### config.mk
export PLATFORM = ihp-sg13g2
export DESIGN_NAME = id_ex_hazard_stage
export DESIGN_NICKNAME = d
export VERILOG_FILES = /design/src/rtl/cpu_ctrl_pkg.sv /design/src/rtl/id_hazard_detect.sv /design/src/rtl/id_ex_hazard_stage.sv
export SDC_FILE = /design/constraint.sdc
export NUM_CORES = 1
export LEC_CHECK = 0
export ABC_AREA = 1
export BUFFER_PORTS_ARGS = -buffer_cell sg13g2_buf_2
export CAP_MARGIN = 20
export CORE_UTILIZATION = 47
export DETAILED_ROUTE_END_ITERATION = 8
export HOLD_SLACK_MARGIN = 0.15
export PLACE_DENSITY_LB_ADDON = 0.25
export RECOVER_POWER = 50
export SLEW_MARGIN = 20
export SYNTH_ARGS = -nofsm -noshare
export SYNTH_HDL_FRONTEND = slang
export SYNTH_SLANG_ARGS = --single-unit
### constraint.sdc
create_clock -name clk -period 4.1 [get_ports clk]
set_clock_uncertainty 0.05 [all_clocks]
set_input_delay 0.41 -clock clk [delete_from_list [all_inputs] [get_ports clk]]
set_output_delay 0.41 -clock clk [all_outputs]
set_load 0.01 [all_outputs]
### src/rtl/cpu_ctrl_pkg.sv
`default_nettype none
// ============================================================================
//  Module      : cpu_ctrl_pkg
//  Description : Shared LEGv8 control bundle, opcode constants and the hazard
//                FSM state type used by the decode/execute pipeline.
//  Revision    : 1.0  initial release
// ============================================================================
package cpu_ctrl_pkg;

    typedef struct packed {
        logic [1:0] ALUSrc;
        logic [1:0] BrTaken;
        logic [1:0] MemToReg;
        logic       Reg2Loc;
        logic       RegWrite;
        logic       MemWrite;
        logic       UncondBr;
        logic       read_enable;
        logic       flags_we;
        logic       forwarden;
        logic       ChooseRd;
        logic [2:0] ALUOp;
    } ctrl_t;

    localparam ctrl_t       CTRL_BUBBLE = '0;
    localparam logic [4:0]  XZR         = 5'd31;
    localparam logic [7:0]  OP_CBZ      = 8'b10110100;
    localparam logic [7:0]  OP_BCOND    = 8'b01010100;
    localparam logic [10:0] OP_BR       = 11'b11010110000;
    localparam logic [4:0]  COND_LT     = 5'b01011;

    typedef enum logic [1:0] {
        RUN    = 2'd0,
        STALL2 = 2'd1,
        STALL1 = 2'd2
    } hz_state_t;

    // The zero register is never a real producer, so it can never create a hazard.
    function automatic logic reg_hit(input logic [4:0] r,
                                     input logic [4:0] rn,
                                     input logic [4:0] rm);
        return (r != XZR) && ((r == rn) || (r == rm));
    endfunction

endpackage
`default_nettype wire

### src/rtl/id_hazard_detect.sv
`default_nettype none
// ============================================================================
//  Module      : id_hazard_detect
//  Description : Combinational source-register extraction for the ID-stage
//                instruction and the LU1/BR1/BR2/FL1 hazard flags.
//  Revision    : 1.0  initial release
// ============================================================================
module id_hazard_detect
    import cpu_ctrl_pkg::*;
(
    input  logic [10:0] i_id_op,
    input  logic [4:0]  i_id_rm_hi,
    input  logic [4:0]  i_id_rn,
    input  logic [4:0]  i_id_rt,
    input  logic        i_reg2loc,
    input  logic [4:0]  i_ex_rd,
    input  logic        i_ex_valid,
    input  logic        i_ex_read_enable,
    input  logic        i_ex_reg_write,
    input  logic        i_ex_flags_we,
    input  logic [4:0]  i_mem_rd,
    input  logic        i_mem_load,
    output logic        o_lu1,
    output logic        o_br1,
    output logic        o_br2,
    output logic        o_fl1
);

    logic [4:0] w_rm;
    logic       w_is_cb;
    logic       w_is_blt;
    logic       w_ex_hit;
    logic       w_mem_hit;

    assign w_rm      = i_reg2loc ? i_id_rm_hi : i_id_rt;
    assign w_is_cb   = (i_id_op[10:3] == OP_CBZ) || (i_id_op == OP_BR);
    assign w_is_blt  = (i_id_op[10:3] == OP_BCOND) && (i_id_rt == COND_LT);
    assign w_ex_hit  = reg_hit(i_ex_rd, i_id_rn, w_rm);
    assign w_mem_hit = reg_hit(i_mem_rd, i_id_rn, w_rm);

    // Branches resolve in ID, so they need operands one stage earlier than ALU ops.
    assign o_lu1 = i_ex_read_enable & i_ex_valid & w_ex_hit;
    assign o_br2 = w_is_cb & i_ex_read_enable & w_ex_hit;
    assign o_br1 = w_is_cb & ((i_ex_reg_write & w_ex_hit) | (i_mem_load & w_mem_hit));
    assign o_fl1 = w_is_blt & i_ex_flags_we & i_ex_valid;

endmodule
`default_nettype wire

### src/rtl/id_ex_hazard_stage.sv
`default_nettype none
// ============================================================================
//  Module      : id_ex_hazard_stage
//  Description : IF/ID and ID/EX pipeline registers with load-use / branch
//                hazard stalling, bubble injection and branch flush.
//                Optional HAZARD_STATS_EN adds stall/flush event counters.
//  Revision    : 1.0  initial release
// ============================================================================
module id_ex_hazard_stage
    import cpu_ctrl_pkg::*;
#(
    parameter int PC_W    = 64,
    parameter int INSTR_W = 32
)(
    input  logic               clk,
    input  logic               reset,
    input  logic [INSTR_W-1:0] if_instr,
    input  logic [PC_W-1:0]    if_pc,
    input  logic               if_valid,
    input  logic               flush,
    input  ctrl_t              dec_ctrl,
    input  logic [4:0]         mem_rd,
    input  logic               mem_load,
    output logic [INSTR_W-1:0] id_instr,
    output logic [PC_W-1:0]    id_pc,
    output ctrl_t              ex_ctrl,
    output logic [INSTR_W-1:0] ex_instr,
    output logic [PC_W-1:0]    ex_pc,
    output logic               ex_valid,
`ifdef HAZARD_STATS_EN
    output logic [31:0]        stall_cnt,
    output logic [31:0]        flush_cnt,
`endif
    output logic               pc_stall
);

    localparam logic [31:0] c_CNT_MAX = 32'hFFFF_FFFF;

    logic [INSTR_W-1:0] r_id_instr;
    logic [PC_W-1:0]    r_id_pc;
    logic               r_id_valid;
    ctrl_t              r_ex_ctrl;
    logic [INSTR_W-1:0] r_ex_instr;
    logic [PC_W-1:0]    r_ex_pc;
    logic               r_ex_valid;
    hz_state_t          r_state;
    hz_state_t          w_next_state;
    logic               w_stall;
    logic               w_lu1;
    logic               w_br1;
    logic               w_br2;
    logic               w_fl1;

    id_hazard_detect u_hazard (
        .i_id_op          (r_id_instr[31:21]),
        .i_id_rm_hi       (r_id_instr[20:16]),
        .i_id_rn          (r_id_instr[9:5]),
        .i_id_rt          (r_id_instr[4:0]),
        .i_reg2loc        (dec_ctrl.Reg2Loc),
        .i_ex_rd          (r_ex_instr[4:0]),
        .i_ex_valid       (r_ex_valid),
        .i_ex_read_enable (r_ex_ctrl.read_enable),
        .i_ex_reg_write   (r_ex_ctrl.RegWrite),
        .i_ex_flags_we    (r_ex_ctrl.flags_we),
        .i_mem_rd         (mem_rd),
        .i_mem_load       (mem_load),
        .o_lu1            (w_lu1),
        .o_br1            (w_br1),
        .o_br2            (w_br2),
        .o_fl1            (w_fl1)
    );

    always_ff @(posedge clk or posedge reset) begin
        if (reset) r_state <= RUN;
        else       r_state <= w_next_state;
    end

    // STALL1 re-evaluates hazards exactly like RUN; only STALL2 stalls blindly.
    always_comb begin
        w_next_state = r_state;
        w_stall      = 1'b0;
        case (r_state)
            STALL2: begin
                w_stall      = 1'b1;
                w_next_state = STALL1;
            end
            default: begin
                if (w_br2) begin
                    w_stall      = 1'b1;
                    w_next_state = STALL2;
                end else if (w_lu1 | w_br1 | w_fl1) begin
                    w_stall      = 1'b1;
                    w_next_state = STALL1;
                end else begin
                    w_next_state = RUN;
                end
            end
        endcase
    end

    always_ff @(posedge clk or posedge reset) begin
        if (reset) begin
            r_id_instr <= '0;
            r_id_pc    <= '0;
            r_id_valid <= 1'b0;
            r_ex_ctrl  <= CTRL_BUBBLE;
            r_ex_instr <= '0;
            r_ex_pc    <= '0;
            r_ex_valid <= 1'b0;
        end else if (w_stall) begin
            r_ex_ctrl  <= CTRL_BUBBLE;
            r_ex_instr <= '0;
            r_ex_pc    <= '0;
            r_ex_valid <= 1'b0;
        end else begin
            if (flush || !if_valid) begin
                r_id_instr <= '0;
                r_id_pc    <= '0;
                r_id_valid <= 1'b0;
            end else begin
                r_id_instr <= if_instr;
                r_id_pc    <= if_pc;
                r_id_valid <= 1'b1;
            end
            r_ex_ctrl  <= r_id_valid ? dec_ctrl : CTRL_BUBBLE;
            r_ex_instr <= r_id_instr;
            r_ex_pc    <= r_id_pc;
            r_ex_valid <= r_id_valid;
        end
    end

`ifdef HAZARD_STATS_EN
    logic [31:0] r_stall_cnt;
    logic [31:0] r_flush_cnt;

    always_ff @(posedge clk or posedge reset) begin
        if (reset) begin
            r_stall_cnt <= '0;
            r_flush_cnt <= '0;
        end else begin
            if (w_stall && (r_stall_cnt != c_CNT_MAX))
                r_stall_cnt <= r_stall_cnt + 32'd1;
            if (flush && !w_stall && (r_flush_cnt != c_CNT_MAX))
                r_flush_cnt <= r_flush_cnt + 32'd1;
        end
    end

    assign stall_cnt = r_stall_cnt;
    assign flush_cnt = r_flush_cnt;
`endif

    a_no_flush_while_stall: assert property (@(posedge clk) disable iff (reset)
        !(flush && w_stall));

    assign id_instr = r_id_instr;
    assign id_pc    = r_id_pc;
    assign ex_ctrl  = r_ex_ctrl;
    assign ex_instr = r_ex_instr;
    assign ex_pc    = r_ex_pc;
    assign ex_valid = r_ex_valid;
    assign pc_stall = w_stall;

endmodule
`default_nettype wire
---- Word level (Yosys, flattened, before mapping) ----
Index checks and enable logic that the tools add are counted.
operators by class
  $add $sub $neg .......................... 0
  multipliers ............................. 0
  divide/modulo/power cells ............... 0
  magnitude comparators ................... 0
  eq/ne operators ......................... 11
  shift operators ......................... 0
  multiplexer cells ....................... 15
  bitwise logic cells ..................... 12
  reduce and logical (&&, ||, !) cells .... 8
operators by type and width
  kind                                                                   count
  64-bit 2-to-1 mux                                                      2
  32-bit 2-to-1 mux                                                      2
  17-bit 2-to-1 mux                                                      2
  5-bit equality test                                                    4
  11-bit equality test, second input constant                            1
  5-bit != test, second input constant                                   2
  1-bit bitwise AND                                                      9
  8-bit by 7-bit equality test with 1-bit output, second input constant  1
  8-bit equality test, second input constant                             1
  2-bit 2-to-1 mux                                                       3
  5-bit by 4-bit equality test with 1-bit output, second input constant  1
  1-bit 2-to-1 mux                                                       5
  5-bit 2-to-1 mux                                                       1
  1-bit logical OR                                                       4
  1-bit logical AND                                                      3
  1-bit OR                                                               3
  2-bit by 1-bit equality test with 1-bit output, second input constant  1
  1-bit zero test                                                        1
word-level totals
  register bits ........................... 213
  latch bits .............................. 0
  bits in writable memories ............... 0
  bits in read-only memories .............. 0
  input port bits ......................... 123
  output and inout bits ................... 211
  word-level logic and storage cells ...... 65
  memories kept ........................... 0

---- Longest topological paths before layout ----
Gate-level depths: netlist of the first run.
  word-level depth ........................ 13
  mapped depth ............................ 20

---- Hierarchy ----
From an unflattened synthesis of the first run, not the netlist that was laid out.
unflattened totals
  cell total of the unflattened synthesis .. 900
  area, all modules ....................... 16,873.8 µm²
modules (own cells, without submodules)
  module              times used  cells each  area each (µm²)  sequential area each (µm²)
  id_ex_hazard_stage  1           803         16,004.8         10,434.6
  id_hazard_detect    1           97          869.0            0.0

---- Least setup slack after synthesis of the first run ----
OpenSTA, ideal clock, no wires.
  kind .................................... in2out
  start point ............................. input port dec_ctrl[10] (netlist bit)
  end point ............................... output port pc_stall
  arrival time ............................ 1.545 ns
  data required time ...................... 3.640 ns
  setup slack ............................. 2.095 ns
  stages on the path ...................... 14
  cell sequence ........................... buf_8 > o21ai_1 > xor2_1 > nor2_1 > nand2_1 > nand2_2 > nand3_1 > nand2_1 > a21oi_2 > buf_8 > nand3_1 > buf_8 > buf_16 > buf_8
between the ends
  cells in the longest elaborated chain, start to end .. 12
RTL lines
  item                    line                      RTL
  from (decl)             id_ex_hazard_stage.sv:21  input ctrl_t dec_ctrl,
  5-bit 2-to-1 mux (*)    id_hazard_detect.sv:35    assign w_rm = i_reg2loc ? i_id_rm_hi : i_id_rt;
  5-bit equality test     cpu_ctrl_pkg.sv:42        return (r != XZR) && ((r == rn) || (r == rm));
  1-bit logical OR        cpu_ctrl_pkg.sv:42
  1-bit logical AND       cpu_ctrl_pkg.sv:42
  1-bit bitwise AND       id_hazard_detect.sv:44    assign o_br1 = w_is_cb & ((i_ex_reg_write & w_ex_hit) | (i_mem_load & w_mem_hit));
  1-bit OR                id_hazard_detect.sv:44
  1-bit bitwise AND       id_hazard_detect.sv:44
  1-bit OR (2 in series)  id_ex_hazard_stage.sv:91  end else if (w_lu1 | w_br1 | w_fl1) begin
  1-bit 2-to-1 mux        id_ex_hazard_stage.sv:91
  1-bit 2-to-1 mux (*)    id_ex_hazard_stage.sv:88  if (w_br2) begin
  1-bit 2-to-1 mux (*)    id_ex_hazard_stage.sv:82  case (r_state)
  to (decl)               id_ex_hazard_stage.sv:34  output logic pc_stall
Mark *: on every way between the ends. The rest lies on a longest branch, timed or not.

---- Worst setup path in the final report of the first run ----
  start point ............................. register r_id_instr[4] (netlist: id_instr[4])
  end point ............................... register r_id_pc[25] (netlist: id_pc[25])
between the ends
  cells in the longest elaborated chain, start to end .. 12
RTL lines
  item                    line                       RTL
  from (decl)             id_ex_hazard_stage.sv:39   logic [INSTR_W-1:0] r_id_instr;
  from (signal assigned)  id_ex_hazard_stage.sv:121  r_id_instr <= if_instr;
  5-bit 2-to-1 mux        id_hazard_detect.sv:35
  5-bit equality test     cpu_ctrl_pkg.sv:42
  1-bit logical OR        cpu_ctrl_pkg.sv:42
  1-bit logical AND       cpu_ctrl_pkg.sv:42
  1-bit bitwise AND       id_hazard_detect.sv:44
  1-bit OR                id_hazard_detect.sv:44
  1-bit bitwise AND       id_hazard_detect.sv:44
  1-bit OR (2 in series)  id_ex_hazard_stage.sv:91
  1-bit 2-to-1 mux        id_ex_hazard_stage.sv:91
  1-bit 2-to-1 mux (*)    id_ex_hazard_stage.sv:88
  1-bit 2-to-1 mux (*)    id_ex_hazard_stage.sv:82
  to (signal assigned)    id_ex_hazard_stage.sv:122  r_id_pc <= if_pc;
  to (decl)               id_ex_hazard_stage.sv:40   logic [PC_W-1:0] r_id_pc;
Marked as above.
A chain may end at the register's enable or synchronous reset.

==> results.cfg, run 1 <==
[outcome]
outcome = finished, final reports clean

[floorplanning]
die_x_um = 225.6
initial_core_util_pct = 47.54
core_region_area_sq_um = 35930
boundaryPins = 334
dieArea_sq_um = 50910
nWellTaps = 0
fp-row-count = 50
die_h_um = 225.6

[clock_network]
cts_setup_buffers = 0
htreeDepth = 2
insertion_delay_ns = 0.30
cts_inserted_buffers = 32
clk_pin_slew_ns = 0.03
post_cts_resize_count = 0
clk_path_buf_depth = 3
cts_hold_buf = 0
cts_tree = built
clockRootBuffer = buf_8
clock-sinks = 213

[yosys]
synth-seq-area-share_pct = 61.10
yosysWarnings = 1
synthTopCellsByArea = dfrbpq_1 (61%), nor2b_1 (9.8%), nand2_1 (8.4%), nand4_1 (6.6%), buf_8 (2.3%)
synth-xor-area-share_pct = 0.7649
yosys.area.top_type = dfrbpq_1
syn_avg_cell_area_sq_um = 18.79
netlist_area_sq_um = 17080
synth_compound_area_share_pct = 0.8386
muxShareOfSynthArea_pct = 0
synth_comb_area_leader = simple AND/OR/NAND/NOR gates
syn_inst = 909
netlist.area_leader.share_pct = 61.10
ys_types = 27
synthesis.nets = 1032
synth-seq-cells = 213
synth-simple-area-share_pct = 29.43

[timing]
drv_fanout = 0
max_freq_mhz = 399.0
maxSlewHeadroom_pct = 88.11
fin_crit_ns = 2.506
fin_setup_tns_ns = 0
worst_pin_slew_ns = 0.2980
finalCritPeriodShare_pct = 61.12
setup_viol = 0
grt_setup_unrepaired = false
slew_violations = 0
finalHoldViolations = 0

[critical_path]
worst_r2r_endpoint = id_pc[25]$_DFFE_PP0N_
required_ns = 4.22
path_class = register to register
reg2regPathDepth = 16
worstPathArrival_ns = 2.63
critPathCaptureType = register
crit_path_max_fanout = 8
r2r_start = id_instr[4]$_DFFE_PP0N_
reg2reg_slack_ns = 1.59
critical_path.startpoint_type = register

[power]
internal_power_mw = 4.130
p_leak_nw = 1033
power_frac_clock_pct = 34.3
share_comb_of_total_power_pct = 5.5
ir_drop_v = 0.002548
p_sw_mw = 0.7575
p_per_area_nw_per_um2 = 232.9
seqPwrFrac_pct = 60.2
netSwitchingFraction_pct = 15.50

[final_layout]
final_layout_size_suffix_gt1_share_pct = 14.56
multi_input_area_sq_um = 5300
fin_cells = 1339
nNetsFinal = 1462
regArea_sq_um = 10430
diodes = 0
syn2layout_area_growth_pct = 22.89
fill_cells = 2030

[routing]
dr.pass1.iters = 5
routed_wl_mm = 38.79
via_per_inst = 5.646
num_vias = 7560
drtIter0Drc = 412
metal2Wirelength_mm = 20.90
wl_per_cell_um = 28.97
ant_nets = 0
wl_metal4_um = 760
drcViolationCount = 0
wl_metal3_mm = 17.12

[grt]
grt_max_degree = 9
grt_overflow_total = 0
antenna_found_initial = 0
first_global_vias = 7897
grt.total_usage_pct = 9.954
grt_pass1_wl_mm = 58.58

[worst_hold_path]
hold_path_class = primary input to register
hold-path-cell-count = 3
hp-start = dec_ctrl[3]
min_to = ex_ctrl[3]$_DFF_PP0_

[place]
gp_congestion = 0.5744
hpwl_mm = 31.69
dp_cells = 1305
io_buffers = 333

[run]
cap_violations = 0
[worst max-delay path by stage]
stage | from | to | slack (ns) | depth (start not counted)
finish | id_instr[4]$_DFFE_PP0N_ | id_pc[25]$_DFFE_PP0N_ | 1.59 | 16
global route | id_instr[4]$_DFFE_PP0N_ | id_pc[6]$_DFFE_PP0N_ | 1.36 | 16
CTS | id_instr[4]$_DFFE_PP0N_ | id_pc[25]$_DFFE_PP0N_ | 1.64 | 16
detailed placement | dec_ctrl[10] | id_pc[11]$_DFFE_PP0N_ | 1.45 | 16
global placement | dec_ctrl[10] | id_pc[11]$_DFFE_PP0N_ | 1.52 | 18
floorplan | reset | ex_ctrl[0]$_DFF_PP0_ | 1.60 | 1
[kinds of logic after synthesis]
logic type,count (synthesis)
AOI/OAI and AO/OA,14
xor gates and xnor gates,9
buffers and inverters,112
DFF,213
and+or+nand+nor,561
[worst max-delay path: stages (launching register included)]
cell	delay [ns]
dfrbpq_1	0.21
inv_1	0.10
o21ai_1	0.21
xor2_1	0.16
nor2_1	0.05
nand2_1	0.05
nand2_2	0.05
nand3_1	0.06
or2_1	0.10
buf_1	0.16
buf_1	0.19
buf_1	0.18
buf_1	0.18
buf_1	0.21
buf_1	0.20
nand4_1	0.14
nand2_1	0.06
[sequential cells by signal, summed over array words and instances, names as in the netlist]
register	cells
ex_pc	64
id_pc	64
ex_instr	32
id_instr	32
ex_ctrl	17
r_state	2
ex_valid	1
r_id_valid	1
[power groups by stage]
stage	clock (mW)	combinational (mW)	sequential (mW)
floorplan	0	0.131	2.99
global placement	0	0.283	2.97
detailed placement	0	0.287	2.97
CTS	1.69	0.287	2.95
global route	1.76	0.294	2.95
finish	1.68	0.267	2.94
[cells in the final DEF (no fill, tap or decap)]
master,count
nor2b_1,184
nand2b_1,2
and2_1,1
a22oi_1,3
buf_8,6
nor4_1,2
buf_16,28
nor2_1,16
dfrbpq_1,213
nand3_1,10
a21oi_2,1
nand2_2,24
nor3_2,12
buf_1,345
o21ai_1,5
nand4_1,104
inv_4,1
buf_2,123
inv_1,39
a221oi_1,1
a21oi_1,4
nor3_1,8
xor2_1,3
or2_1,1
nand2_1,197
xnor2_1,6
[synth_stat cells, drive strengths merged]
master and number:
nand2 221, dfrbpq 213, nor2b 184, nand4 104, buf 72, inv 40, nor3 20, nor2 16
nand3 10, xnor2 6, a21oi 5, o21ai 5, a22oi 3, xor2 3, nand2b 2, nor4 2
a221oi 1, and2 1, or2 1
[routing by layer]
metal   GRT usage [%]  share of wire (%)  up-vias
Metal2          25.05                 54     3457
Metal3          15.73                 44      120
Metal5              0              0.026        -
Metal4              0                2.0        2
Metal1              -                  -     3981
[final cells by class]
class | instances | share of cell area, %
timing repair buffer | 468 | 17.25
sequential | 213 | 49.71
clock buffer | 34 | 6.725
inverter | 40 | 1.063
multi-input combinational | 584 | 25.25
[metrics by stage]
step                instance area, sq um  total power [mW]  setup slack (ns)  hold WS [ns]  utilization [%]
floorplan                          17080             3.118             1.602        0.2144                -
global placement                   19960             3.250             1.521        0.2234            55.56
detailed placement                 19960             3.254             1.445        0.2272            55.56
CTS                                21370             4.928             1.638        0.1898            59.49
global route                       20990             5.009             1.360        0.1822            58.42
finish                             20990             4.889             1.594        0.2062            58.42
No activity file was read; power rests on OpenSTA's default activity.
==> run 2: changes to the inputs <==
--- a/config.mk
+++ b/config.mk
@@ -5,10 +5,10 @@
 export SDC_FILE = /design/constraint.sdc
 export NUM_CORES = 1
 export LEC_CHECK = 0
-export ABC_AREA = 1
+export ABC_AREA = 0
 export BUFFER_PORTS_ARGS = -buffer_cell sg13g2_buf_2
 export CAP_MARGIN = 20
-export CORE_UTILIZATION = 47
+export CORE_UTILIZATION = 46
 export DETAILED_ROUTE_END_ITERATION = 8
 export HOLD_SLACK_MARGIN = 0.15
 export PLACE_DENSITY_LB_ADDON = 0.25
==> constraint.sdc (replaced) <==
create_clock -name clk -period 2.2 [get_ports clk]
set_clock_uncertainty 0.05 [all_clocks]
set_input_delay 0.22 -clock clk [delete_from_list [all_inputs] [get_ports clk]]
set_output_delay 0.22 -clock clk [all_outputs]
set_load 0.01 [all_outputs]
==> results.cfg, run 2 <==
[grt]
grt.total_usage_pct = 9.337
grt_overflow_total = 0
antenna_found_initial = 0
first_global_vias = 6791
grt_max_degree = 9
grt_pass1_wl_mm = 52.03

[yosys]
synth_compound_area_share_pct = 0.5217
yosysWarnings = 1
ys_types = 29
synth_comb_area_leader = simple AND/OR/NAND/NOR gates
syn_avg_cell_area_sq_um = 25.18
synth-seq-cells = 213
syn_inst = 635
netlist_top_cells_count = dfrbpq_1 (213), and2_1 (195), mux2_1 (99)
synthTopCellsByArea = dfrbpq_1 (65%), mux2_1 (11%), and2_1 (11%), buf_16 (3.4%), buf_8 (1.9%)
netlist_area_sq_um = 15990
synth-xor-area-share_pct = 1.815
synth-seq-area-share_pct = 65.25
synthesis.nets = 758
muxShareOfSynthArea_pct = 11.48
synth-simple-area-share_pct = 14.70
synthFlopType = dfrbpq_1
yosys.area.top_type = dfrbpq_1
netlist.area_leader.share_pct = 65.25
yosysMostFrequentCell = dfrbpq_1

[routing]
dr.pass1.iters = 4
drcViolationCount = 0
drtIter0Drc = 301
routed_wl_mm = 35.51
ant_nets = 0
num_vias = 6261
wl_per_cell_um = 30.40
via_per_inst = 5.360

[timing]
slew_violations = 0
worst_pin_slew_ns = 0.4353
finalCritPeriodShare_pct = 91.90
finalHoldViolations = 0
max_freq_mhz = 494.6
fin_setup_tns_ns = 0
maxSlewHeadroom_pct = 82.64
drv_fanout = 0
layout_setup_ws_ns = 0.1782
fin_crit_ns = 2.022
hold_ws_ns = 0.2045
grt_setup_unrepaired = false
setup_viol = 0

[final_layout]
diodes = 0
fill_cells = 1597
regArea_sq_um = 10430
post-route-util_pct = 64.88
fin_cells = 1168
nNetsFinal = 1291
layout_common_cells = buf_1 (235), dfrbpq_1 (213), and2_1 (195), buf_2 (182), dlygate4sd3_1 (112)
final_layout_size_suffix_gt1_share_pct = 19.95
final_common_cell = buf_1
multi_input_area_sq_um = 4567
final_cell_area_sq_um = 21870
syn2layout_area_growth_pct = 36.75

[power]
p_leak_nw = 927.5
p_per_area_nw_per_um2 = 421.0
power.total_mw = 9.206
ir_drop_v = 0.004975

[critical_path]
critPathCaptureType = output port
cp-startpoint = ex_instr[1]$_DFF_PP0_
r2r_start = ex_instr[1]$_DFF_PP0_
crit_slowest_cell = dfrbpq_1
cpPeakStageDelay_ns = 0.23
crit_chain = and2_1 -> nand4_1 -> and3_1 -> a221oi_1 -> and3_2 -> and3_2 -> buf_1 -> inv_2 -> buf_2
critPathBufInv = 3
worstPathArrival_ns = 1.75
path_class = register to output port
critical_path.startpoint_type = register
required_ns = 1.93
crit_path_max_fanout = 5
critPathTopFamily = simple AND/OR/NAND/NOR gates
cp_common_cell = and3_2

[place]
io_buffers = 333
gp_congestion = 0.5679
placed_area_sq_um = 18920
pre_cts_slack_ns = 0.1796
dp_cells = 1022
hpwl_mm = 27.20

[floorplanning]
initial_core_util_pct = 47.45
core_region_area_sq_um = 33700
nWellTaps = 0
dieArea_sq_um = 49040
die_h_um = 221.5
fp-row-count = 48
die_x_um = 221.5
boundaryPins = 334

[clock_network]
clk_path_buf_depth = 3
insertion_delay_ns = 0.30
clk_pin_slew_ns = 0.03
clockRootBuffer = buf_8
cts_inserted_buffers = 32
cts_setup_buffers = 0
clock-sinks = 213
htreeDepth = 2
cts_tree = built

[worst_hold_path]
hold_path_class = primary input to register
hp-start = if_instr[31]

[run]
cap_violations = 0

[outcome]
outcome = finished, final reports clean
-- run 2: worst paths after layout --
| kind | endpoint | slack (ns) | cells past startpoint |
|---|---|---|---|
| setup / recovery | pc_stall | 0.18 | 9 |
| max in group asynchronous | ex_pc[48]$_DFF_PP0_ | 1.12 | 5 |
| setup reg to reg | ex_ctrl[1]$_DFF_PP0_ | 0.25 | 10 |
| hold reg to reg | ex_pc[3]$_DFF_PP0_ | 0.22 | 1 |
| hold / removal | id_instr[31]$_DFFE_PP0N_ | 0.20 | 4 |
| min in group asynchronous | ex_pc[20]$_DFF_PP0_ | 0.39 | 3 |
-- run 2: worst min-delay path, delay by kind of cell --
| kind | cells | cell delay (ns) |
|---|---|---|
| simple gates | 3 | 0.21 |
| buf+inv | 1 | 0.05 |
-- run 2: final cells by class --
type,instances,area share (%)
flip-flops and latches,213,47.71
repair buffers,540,24.82
multi-input cells,376,20.88
clock buffers,34,6.455
inverters,5,0.1327
-- run 2: kinds of logic after synthesis --
logic type | Yosys count
AOI/OAI and AO/OA | 8
xor gates and xnor gates | 20
buffers and inverters | 46
DFF | 213
muxes | 101
and+or+nand+nor | 247
-- run 2: per-layer routing --
layer	wire, um	track usage, %	part of all wire (%)	up-vias
Metal1	-	-	-	3338
Metal2	20410	24.61	57	2824
Metal3	14190	13.47	40	99
Metal4	908	0.4657	2.6	0
Metal5	0	0	0	-
-- run 2: report_power, final --
group / switching, mW / total (mW) / internal (mW)
registers: 0.0650 / 5.50 / 5.44
logic: 0.267 / 0.628 / 0.361
clock network: 1.04 / 3.08 / 2.04
-- run 2: timing repair --
| action | in CTS | in global routing |
|---|---|---|
| gates resized for setup | 0 | 2 |
| hold endpoints to repair | 112 | 0 |
| hold buffers | 112 | 0 |
| endpoints found under the setup margin | 0 | 1 |
==> run 3: changes to the inputs <==
--- a/config.mk
+++ b/config.mk
@@ -8,6 +8,7 @@
 export ABC_AREA = 0
 export BUFFER_PORTS_ARGS = -buffer_cell sg13g2_buf_2
 export CAP_MARGIN = 20
+export CORE_MARGIN = 18
 export CORE_UTILIZATION = 46
 export DETAILED_ROUTE_END_ITERATION = 8
 export HOLD_SLACK_MARGIN = 0.15
==> results.cfg, run 3 (synthesis gave the netlist of run 2 again) <==
[final_layout]
nNetsFinal = 1300
diodes = 0
final_layout_size_suffix_gt1_share_pct = 19.03
syn2layout_area_growth_pct = 36.77
final_cell_area_sq_um = 21870
layout_common_cells = buf_1 (253), dfrbpq_1 (213), and2_1 (195), buf_2 (174), dlygate4sd3_1 (112)
multi_input_area_sq_um = 4563
fill_cells = 1665
final_common_cell = buf_1
regArea_sq_um = 10430

[grt]
antenna_found_initial = 0
grt_overflow_total = 0
first_global_vias = 6739
metal3_usage_pct = 13.86
use_metal2_pct = 23.83
grt_max_degree = 9
grt_use_metal4_pct = 0.1514
grt_pass1_wl_mm = 51.39
grt.total_usage_pct = 9.199
grt_busiest_layer = Metal2

[clock_network]
insertion_delay_ns = 0.30
cts_tree = built
clk_path_buf_depth = 3
clockRootBuffer = buf_8
clock-sinks = 213
htreeDepth = 2
cts_inserted_buffers = 32
clk_pin_slew_ns = 0.03

[floorplanning]
fp-row-count = 49
die_x_um = 222.5
nWellTaps = 0
dieArea_sq_um = 49490
boundaryPins = 334
die_h_um = 222.5
core_region_area_sq_um = 34410
initial_core_util_pct = 46.48

[power]
power.total_mw = 9.211
internal_power_mw = 7.833
seqPwrFrac_pct = 59.7
netSwitchingFraction_pct = 14.94
p_leak_nw = 965.2
share_comb_of_total_power_pct = 6.8
power_frac_clock_pct = 33.5
ir_drop_v = 0.004588
p_sw_mw = 1.377
p_per_area_nw_per_um2 = 421.1

[place]
gp_congestion = 0.5767
io_buffers = 333
hpwl_mm = 26.99
pre_cts_slack_ns = 0.05157
placed_area_sq_um = 18900

[routing]
via_per_inst = 5.323
routed_wl_mm = 35.09
wl_per_cell_um = 29.81
dr.pass1.iters = 4
ant_nets = 0
drtIter0Drc = 313
num_vias = 6265
drcViolationCount = 0

[timing]
layout_setup_ws_ns = 0.07675
slew_violations = 0
drv_fanout = 0
finalCritPeriodShare_pct = 96.51
max_freq_mhz = 471.0
setup_viol = 0
finalHoldViolations = 0
fin_crit_ns = 2.123
maxSlewHeadroom_pct = 86.75
worst_pin_slew_ns = 0.3323

[worst_hold_path]
hp-start = if_instr[31]
hold_path_class = primary input to register

[critical_path]
critPathCaptureType = output port
required_ns = 1.93
cp-startpoint = dec_ctrl[10]
crit_path_max_fanout = 7
critical_path.startpoint_type = primary input
worstPathArrival_ns = 1.85
path_class = primary input to output port
r2r_start = ex_instr[2]$_DFF_PP0_

[outcome]
outcome = finished, final reports clean

[run]
cap_violations = 0
run 3: path summary, 6_finish.rpt:
| kind | cells after the start | to | slack (ns) |
|---|---|---|---|
| setup / recovery | 11 | pc_stall | 0.08 |
| setup reg to reg | 10 | id_instr[27]$_DFFE_PP0N_ | 0.22 |
| max in group asynchronous | 5 | ex_ctrl[13]$_DFF_PP0_ | 1.09 |
| hold reg to reg | 1 | ex_instr[10]$_DFF_PP0_ | 0.23 |
| hold / removal | 4 | id_instr[31]$_DFFE_PP0N_ | 0.22 |
| min in group asynchronous | 3 | id_pc[19]$_DFFE_PP0N_ | 0.42 |
run 3: cell type report:
type                    count  share of cell area (%)
repair buffers            549                   24.84
inverters                   5                  0.1327
multi-input cells         376                   20.86
flip-flops and latches    213                   47.71
clock buffers              34                   6.454
run 3: what timing repair did:
item	CTS	global route
setup endpoints to repair	1	90
cloned	0	0
hold buffers	112	0
pin swaps	0	2
endpoints found under the hold margin	112	0
setup buffers	1	3
gates resized for setup	1	4
run 3: per-layer routing:
metal | vias up | routed length, um
Metal1 | 3350 | -
Metal2 | 2840 | 19710
Metal3 | 75 | 14760
Metal4 | 0 | 627
Metal5 | - | 0
run 3: power by group through the flow:
stage	combinational [mW]	clock (mW)	sequential, mW
final	0.626	3.08	5.50
after global routing	0.678	3.26	5.51
after global placement	0.522	0	5.54
after floorplan	0.242	0	5.56
after detailed placement	0.527	0	5.54
after CTS	0.654	3.13	5.50
run 3: worst max-delay path, stage by stage:
cell,delay [ns]
dlygate4sd3_1,0.37
buf_4,0.13
mux2_2,0.20
xnor2_1,0.08
and4_1,0.18
nand4_1,0.14
and3_2,0.15
and3_2,0.11
buf_2,0.11
inv_2,0.06
buf_2,0.10
run 3: through the flow:
stage / std cells / setup TNS, ns / hold WS, ns / util, %
finish: 1177 / 0 / 0.2187 / 63.57
global route: 1177 / -0.0009170 / 0.2149 / 63.57
CTS: 1174 / 0 / 0.2051 / 64.38
detailed placement: 1027 / 0 / 0.2272 / 54.94
global placement: 1027 / 0 / 0.2253 / 54.94
floorplan: 635 / 0 / 0.2411 / -
